--- src/rtl/sha_pkg.sv ---
// rtl/sha_pkg.sv - shared SHA-256 types, constants, FSM encoding and pass-2 padding
// Purpose: common definitions for the nonce scheduler and its core interface.
// Ports: none (package).
package sha_pkg;

    typedef logic [0:255] digest_t;
    typedef logic [0:255] chain_t;
    typedef logic [0:511] block_t;

    localparam chain_t SHA256_IV =
        256'h6a09e667_bb67ae85_3c6ef372_a54ff53a_510e527f_9b05688c_1f83d9ab_5be0cd19;

    typedef enum logic [3:0] {
        S_IDLE,
        S_P1_ISSUE,
        S_P1_WAIT,
        S_P2_ISSUE,
        S_P2_WAIT,
        S_CHECK,
        S_FOUND,
        S_DONE,
        S_FAULT
    } sched_state_e;

    // Second pass hashes the 256-bit first digest as a single padded block:
    // digest, a '1' marker bit, zero fill, and the 64-bit message length (256).
    function automatic block_t pass2_block(input digest_t d);
        return {d, 1'b1, 191'b0, 64'd256};
    endfunction

endpackage

--- src/rtl/nonce_scheduler_if.sv ---
// rtl/nonce_scheduler_if.sv - handshake bundle between the scheduler and the compression core
// Purpose: groups the core launch/result signals.
// Signals: core_start (launch pulse), core_state (chaining input), core_block (message block),
//          core_done (completion pulse), core_digest (result, valid with core_done).
// Modports: master = scheduler side, slave = compression core side.
interface nonce_scheduler_if;
    import sha_pkg::*;

    logic    core_start;
    chain_t  core_state;
    block_t  core_block;
    logic    core_done;
    digest_t core_digest;

    modport master (
        output core_start,
        output core_state,
        output core_block,
        input  core_done,
        input  core_digest
    );

    modport slave (
        input  core_start,
        input  core_state,
        input  core_block,
        output core_done,
        output core_digest
    );

endinterface

--- src/rtl/nonce_hit_check.sv ---
// rtl/nonce_hit_check.sv - combinational zero-bit target compare on a final digest
// Purpose: flags a hit when the last ZERO_BITS digest bits (indices 256-ZERO_BITS..255) are all 0.
// Ports: digest (in, pass-2 digest), hit (out, 1 = target met). ZERO_BITS = 0 always hits.
module nonce_hit_check
    import sha_pkg::*;
#(
    parameter int ZERO_BITS = 16
) (
    input  digest_t digest,
    output logic    hit
);

    // Loop form keeps ZERO_BITS = 0 legal without a zero-width slice.
    always_comb begin
        hit = 1'b1;
        for (int i = 0; i < 256; i++) begin
            if ((i >= 256 - ZERO_BITS) && digest[i]) begin
                hit = 1'b0;
            end
        end
    end

endmodule

--- src/rtl/nonce_scheduler.sv ---
// rtl/nonce_scheduler.sv - double-SHA-256 nonce search sequencer for one shared compression core
// Purpose: per nonce, runs pass 1 (midstate, block2 with nonce inserted) then pass 2
//          (IV, padded pass-1 digest) and compares the pass-2 digest against the zero-bit target.
// Ports: clk, rst (async, active-high); start/abort pulses; midstate, block2, nonce_start,
//        nonce_end (sampled on accepted start); core (master side of the core handshake);
//        busy, found, golden_nonce, exhausted, error, hash_count, led status outputs.
module nonce_scheduler
    import sha_pkg::*;
#(
    parameter int ZERO_BITS   = 16,
    parameter int TIMEOUT_CYC = 1024,
    parameter int NONCE_LSB   = 96
) (
    input  logic                     clk,
    input  logic                     rst,
    input  logic                     start,
    input  logic                     abort,
    input  chain_t                   midstate,
    input  block_t                   block2,
    input  logic [31:0]              nonce_start,
    input  logic [31:0]              nonce_end,
    nonce_scheduler_if.master        core,
    output logic                     busy,
    output logic                     found,
    output logic [31:0]              golden_nonce,
    output logic                     exhausted,
    output logic                     error,
    output logic [31:0]              hash_count,
    output logic                     led
);

    sched_state_e state;
    sched_state_e next_state;

    chain_t      midstate_q;
    block_t      block2_q;
    digest_t     digest2;
    logic [31:0] nonce;
    logic [31:0] nonce_end_q;
    logic [31:0] wait_cnt;

    logic        accept_start;
    logic        in_wait;
    logic        timeout;
    logic        hit;
    logic [31:0] p1_nonce;
    chain_t      p1_state;
    block_t      p1_block;

    function automatic block_t insert_nonce(input block_t blk, input logic [31:0] n);
        block_t b;
        b = blk;
        b[NONCE_LSB +: 32] = n;
        return b;
    endfunction

    nonce_hit_check #(
        .ZERO_BITS (ZERO_BITS)
    ) u_hit_check (
        .digest (digest2),
        .hit    (hit)
    );

    assign busy            = !(state inside {S_IDLE, S_FOUND, S_DONE, S_FAULT});
    assign accept_start    = start && !busy;
    assign in_wait         = (state == S_P1_WAIT) || (state == S_P2_WAIT);
    assign core.core_start = (state == S_P1_ISSUE) || (state == S_P2_ISSUE);

    // wait_cnt holds the number of cycles since the core_start cycle, so the
    // FAULT state (and error) appears exactly TIMEOUT_CYC cycles after core_start.
    assign timeout = in_wait && !core.core_done && (wait_cnt == 32'(TIMEOUT_CYC - 1));

    // Pass-1 operands: straight from the ports on the launching start, from the
    // latched copies when advancing to the next nonce.
    assign p1_nonce = accept_start ? nonce_start : nonce + 32'd1;
    assign p1_state = accept_start ? midstate    : midstate_q;
    assign p1_block = accept_start ? block2      : block2_q;

    always_ff @(posedge clk or posedge rst) begin
        if (rst) begin
            state <= S_IDLE;
        end else begin
            state <= next_state;
        end
    end

    always_comb begin
        next_state = state;
        unique case (state)
            S_IDLE, S_FOUND, S_DONE, S_FAULT: begin
                if (start) begin
                    next_state = S_P1_ISSUE;
                end
            end
            S_P1_ISSUE: next_state = S_P1_WAIT;
            S_P1_WAIT: begin
                if (core.core_done) begin
                    next_state = S_P2_ISSUE;
                end else if (timeout) begin
                    next_state = S_FAULT;
                end
            end
            S_P2_ISSUE: next_state = S_P2_WAIT;
            S_P2_WAIT: begin
                if (core.core_done) begin
                    next_state = S_CHECK;
                end else if (timeout) begin
                    next_state = S_FAULT;
                end
            end
            S_CHECK: begin
                if (hit) begin
                    next_state = S_FOUND;
                end else if (nonce == nonce_end_q) begin
                    next_state = S_DONE;
                end else begin
                    next_state = S_P1_ISSUE;
                end
            end
            default: next_state = S_IDLE;
        endcase
        // abort overrides every outcome, including a coincident core_done.
        if (busy && abort) begin
            next_state = S_IDLE;
        end
    end

    always_ff @(posedge clk or posedge rst) begin
        if (rst) begin
            midstate_q      <= '0;
            block2_q        <= '0;
            nonce_end_q     <= '0;
            nonce           <= '0;
            digest2         <= '0;
            wait_cnt        <= '0;
            core.core_state <= '0;
            core.core_block <= '0;
            found           <= 1'b0;
            golden_nonce    <= '0;
            exhausted       <= 1'b0;
            error           <= 1'b0;
            hash_count      <= '0;
            led             <= 1'b0;
        end else begin
            led <= found;

            if (accept_start) begin
                found       <= 1'b0;
                exhausted   <= 1'b0;
                error       <= 1'b0;
                hash_count  <= '0;
                midstate_q  <= midstate;
                block2_q    <= block2;
                nonce_end_q <= nonce_end;
            end

            // Core operands are loaded on entry to an ISSUE state and then held
            // untouched until the matching core_done.
            if (next_state == S_P1_ISSUE) begin
                nonce           <= p1_nonce;
                core.core_state <= p1_state;
                core.core_block <= insert_nonce(p1_block, p1_nonce);
            end

            // The pass-1 digest lives only inside the pass-2 block register.
            if (state == S_P1_WAIT && next_state == S_P2_ISSUE) begin
                core.core_state <= SHA256_IV;
                core.core_block <= pass2_block(core.core_digest);
            end

            if (state == S_P2_WAIT && next_state == S_CHECK) begin
                digest2    <= core.core_digest;
                hash_count <= hash_count + 32'd1;
            end

            if (state == S_CHECK && next_state == S_FOUND) begin
                golden_nonce <= nonce;
                found        <= 1'b1;
            end

            if (state == S_CHECK && next_state == S_DONE) begin
                exhausted <= 1'b1;
            end

            if (in_wait && next_state == S_FAULT) begin
                error <= 1'b1;
            end

            if (core.core_start) begin
                wait_cnt <= 32'd1;
            end else if (in_wait) begin
                wait_cnt <= wait_cnt + 32'd1;
            end
        end
    end

endmodule
--- src/flat_wrapper.sv ---
// flat-port wrapper written by rule: the top's interface ports become plain ports
module nonce_scheduler_flat import sha_pkg::*;
#(
    parameter int ZERO_BITS   = 16,
    parameter int TIMEOUT_CYC = 1024,
    parameter int NONCE_LSB   = 96
)
  (clk, rst, start, abort, midstate, block2, nonce_start, nonce_end, busy, found, golden_nonce, exhausted, error, hash_count, led, core_core_start, core_core_state, core_core_block, core_core_done, core_core_digest);
  nonce_scheduler_if core_i ();
  input  logic clk;
  input  logic rst;
  input  logic start;
  input  logic abort;
  input  chain_t midstate;
  input  block_t block2;
  input  logic [31:0] nonce_start;
  input  logic [31:0] nonce_end;
  output logic busy;
  output logic found;
  output logic [31:0] golden_nonce;
  output logic exhausted;
  output logic error;
  output logic [31:0] hash_count;
  output logic led;
  output wire logic [$bits(core_i.core_start)-1:0] core_core_start;
  output wire logic [$bits(core_i.core_state)-1:0] core_core_state;
  output wire logic [$bits(core_i.core_block)-1:0] core_core_block;
  input wire logic [$bits(core_i.core_done)-1:0] core_core_done;
  input wire logic [$bits(core_i.core_digest)-1:0] core_core_digest;
  assign core_core_start = core_i.core_start;
  assign core_core_state = core_i.core_state;
  assign core_core_block = core_i.core_block;
  assign core_i.core_done = core_core_done;
  assign core_i.core_digest = core_core_digest;
  nonce_scheduler #(.ZERO_BITS(ZERO_BITS), .TIMEOUT_CYC(TIMEOUT_CYC), .NONCE_LSB(NONCE_LSB)) u_core (.clk(clk), .rst(rst), .start(start), .abort(abort), .midstate(midstate), .block2(block2), .nonce_start(nonce_start), .nonce_end(nonce_end), .core(core_i), .busy(busy), .found(found), .golden_nonce(golden_nonce), .exhausted(exhausted), .error(error), .hash_count(hash_count), .led(led));
endmodule
--- config.mk ---
export PLATFORM = asap7
export DESIGN_NAME = nonce_scheduler_flat
export DESIGN_NICKNAME = d
export VERILOG_FILES = /design/src/rtl/sha_pkg.sv /design/src/rtl/nonce_scheduler_if.sv /design/src/rtl/nonce_hit_check.sv /design/src/rtl/nonce_scheduler.sv /design/src/flat_wrapper.sv
export SDC_FILE = /design/constraint.sdc
export NUM_CORES = 2
export LEC_CHECK = 0
export ABC_AREA = 1
export BUFFER_PORTS_ARGS = -buffer_cell BUFx2_ASAP7_75t_R
export CAP_MARGIN = 40
export CORE_AREA = 1.5 1.5 64.5 64.7
export CORNER = BC
export DETAILED_ROUTE_END_ITERATION = 8
export DIE_AREA = 0 0 66 66.2
export PLACE_DENSITY_LB_ADDON = 0.3
export SLEW_MARGIN = 20
export SYNTH_ARGS = -nofsm -noshare
export SYNTH_HDL_FRONTEND = slang
export SYNTH_SLANG_ARGS = --single-unit
--- constraint.sdc ---
# times in ps, capacitances in fF
create_clock -name clk -period 3920 [get_ports clk]
set_input_delay 196 -clock clk [delete_from_list [all_inputs] [get_ports clk]]
set_output_delay 196 -clock clk [all_outputs]
set_load 0.5 [all_outputs]
==> flow_metrics.env <==
export IMPL_run_status="finished, final reports clean"
export IMPL_fin_tns_setup_ps=0
export IMPL_first_iter_violations=2051
export IMPL_hp_class="reg2reg"
export IMPL_clkSlewWorstSetupHoldPaths_ps=15
export IMPL_fin_crit_ps=694
export IMPL_crit_fanout=86
export IMPL_cts_root_buffer_cell="BUFx16f"
export IMPL_hold_buffers=0
export IMPL_gr_total_overflow=0
export IMPL_wl_m3_um=16800
export IMPL_syn_cell_area_sq_um=1160
export IMPL_ys_seq_area_frac=0.551
export IMPL_layout_area_overhead_vs_synth_pct=23.6
export IMPL_async_flop_share=1.00
export IMPL_vias_per_cell=6.96
export IMPL_required_ps=3999
export IMPL_cts_setup_buffers=0
export IMPL_core_sq_um=3960
export IMPL_period_share=0.177
export IMPL_skew_ps=14.7
export IMPL_yosysTopAreaCellShare=0.551
export IMPL_arrival_ps=774
export IMPL_cts_buffers=97
export IMPL_p_leak_nw=665
export IMPL_wire_per_inst_um=3.32
export IMPL_syn_inst=8017
export IMPL_dpl_hpwl_um=31800
export IMPL_clockBufferDepth=4
export IMPL_slew_viol_final=0
export IMPL_io_pins=1931
export IMPL_max_slew_margin=0.151
export IMPL_cts_tree="built"
export IMPL_rows=233
export IMPL_multi_input_area_sq_um=415
export IMPL_io_buffers=1898
export IMPL_layout_drive_gt1_share=0.273
export IMPL_path_class="in2reg"
export IMPL_worst_slew_pin_slew_ps=272
export IMPL_m2_length_um=14000
export IMPL_synthTopCellsByArea="DFFASRHQNx1 (55%), AO21x1 (9.2%), INVx1 (6.0%)"
export IMPL_cpLargestDelayFamily="buffers and inverters"
export IMPL_worstPathBufferInverterCount=6
export IMPL_fmax_mhz=1440
export IMPL_via_count=84518
export IMPL_rsz0062_at_grt="false"
export IMPL_crit_chain="BUFx3 -> NAND2x2 -> INVx3 -> BUFx3 -> BUFx16f -> BUFx6f -> BUFx6f -> NOR2x1 -> AO21x1 -> AOI21x1 -> AOI21x1"
export IMPL_cp_slowest_cell="NAND2x2"
export IMPL_synth_seq_cells=1688
export IMPL_ant_nets=0
export IMPL_htreeDepth=3
export IMPL_routed_wl_um=40400
export IMPL_grt_usage=0.106
export IMPL_ys_warn_count=1
export IMPL_n_antenna_cell=0
export IMPL_worst_path_stages=11
export IMPL_slowest_delay_ps=78
export IMPL_die_w_um=66
export IMPL_finalWeightedCongestion=0.611
export IMPL_avgSynthCellArea_sq_um=0.145
export IMPL_detailed_place_area_sq_um=1380
export IMPL_pwr_density_cell_nw_per_um2=2690
export IMPL_vdd_drop_max_v=0.000974
export IMPL_yosysUniqueCellTypes=37
export IMPL_finalHoldViolations=0
export IMPL_die_y_um=66.2
export IMPL_max_cap_violations=0
export IMPL_cts_sinks=1688
export IMPL_fin_area_sq_um=1440
export IMPL_fin_nets=12468
export IMPL_grt_pass1_vias=72329
export IMPL_drc=0
export IMPL_wl_m4_um=5970
export IMPL_cp_start_kind="primary input"
export IMPL_cts_resized_gates=0
export IMPL_yosys_area_top_type="DFFASRHQNx1"
export IMPL_drt_first_pass_iters=4
export IMPL_grt_pass1_wl_um=54600
export IMPL_dieArea_sq_um=4370
export IMPL_ff_latch_area_sq_um=640
export IMPL_finalSetupViolCount=0
export IMPL_min_path_cells=1
export IMPL_grt_max_degree=105
export IMPL_start_util=0.293
export IMPL_synth_top_flop_cell="DFFASRHQNx1"
export IMPL_end_kind="flop"
export IMPL_fillers=19608
export IMPL_ff2ff_path_depth=13
export IMPL_clk_latency_ps=103
state kept, by name, indices dropped and copies added (netlist names), 4 cells and up:
register and count:
u_core.nonce 32, u_core.core.core_block 512, u_core.core.core_state 256, u_core.midstate_q 256
u_core.wait_cnt 32, u_core.digest2 16, u_core.hash_count 32, u_core.block2_q 480
u_core.state 4, u_core.golden_nonce 32, u_core.nonce_end_q 32
metrics by stage:
| step | setup slack [ps] | hold slack (ps) | cells | utilization | total power [mW] |
|---|---|---|---|---|---|
| floorplan | 448 | 33.9 | 9704 | - | 2.92 |
| global placement | 3162 | 39.3 | 11932 | 0.345 | 3.21 |
| detailed placement | 3169 | 39.3 | 11963 | 0.348 | 3.24 |
| CTS | 3290 | 30.1 | 12137 | 0.361 | 3.86 |
| global route | 3219 | 35.9 | 12151 | 0.363 | 4.00 |
| finish | 3226 | 34.3 | 12151 | 0.363 | 3.86 |
metal layers:
metal / up-vias / global-route usage / share of wire
M6: 2 / 0.0000282 / 0.00032
M4: 1420 / 0.0633 / 0.15
M1: 29660 / - / -
M7: - / 0 / 0
M3: 5688 / 0.185 / 0.42
M5: 20 / 0.0556 / 0.089
M2: 47728 / 0.229 / 0.35
logic make-up after synthesis:
| family | Yosys count | synth area share |
|---|---|---|
| other cells | 1 | 0.0000377 |
| simple gates | 2009 | 0.156 |
| buf+inv | 2059 | 0.0915 |
| compound gates | 2176 | 0.190 |
| flops | 1688 | 0.551 |
| xor+xnor | 84 | 0.0116 |
worst paths after layout:
check                                 from                           to  slack [ps]
max in group asynchronous              rst         u_core.block2_q[437]        3369
min in group asynchronous              rst         u_core.midstate_q[3]         114
min                           u_core.found                   u_core.led          34
min reg2reg                   u_core.found                   u_core.led          34
max                                  start  u_core.core.core_block[322]        3226
max reg2reg                u_core.state[2]  u_core.core.core_block[322]        3243
where the power goes:
| group | internal, mW | total, mW | switching, mW |
|---|---|---|---|
| clock network | 0.369 | 0.623 | 0.254 |
| registers | 1.12 | 1.26 | 0.142 |
| logic | 0.910 | 1.98 | 1.07 |
| total | 2.39 | 3.86 | 1.47 |
layout by cell type (no fill, tap or decap), types with 71 or more instances in the layout:
cell type	instances
AO21x1	1215
BUFx24	88
OAI21x1	95
TIEHIx1	1688
INVx1	1584
BUFx2	1913
BUFx3	71
AND3x1	81
NOR2x1	772
AOI21x1	531
NAND2x1	402
AOI22x1	141
AND2x2	660
DFFASRHQNx1	1688
OA21x2	155
worst reg2reg max path, delay by kind of cell (launching register included):
kind | cells | stage delay, ps
and+or+nand+nor | 3 | 185
AOI/OAI and AO/OA | 4 | 68
DFF | 1 | 62
buffers and inverters | 6 | 345
cells in the mapped netlist, types with 7 or more instances:
library cell and n:
AND2x2 660, AND3x1 81, AND4x1 20, AND5x1 7, AO21x1 1215, AO22x1 25
AOI21x1 531, AOI22x1 141, BUFx2 358, BUFx3 87, BUFx4f 14, BUFx6f 8
DFFASRHQNx1 1688, INVx1 1586, NAND2x1 403, NAND3x1 45, NOR2x1 773, NOR3x1 7
OA21x2 155, OAI21x1 95, XNOR2x2 32, XOR2x2 52
layout make-up:
class | count | area share
clock buffers | 136 | 0.0329
clock inverters | 38 | 0.00458
inverters | 1592 | 0.0486
multi-input cells | 4269 | 0.289
flip-flops and latches | 1688 | 0.446
well taps | 701 | 0.0142
tie cells | 1688 | 0.0514
repair buffers | 2039 | 0.113
Power figures use the tool's default switching activity.
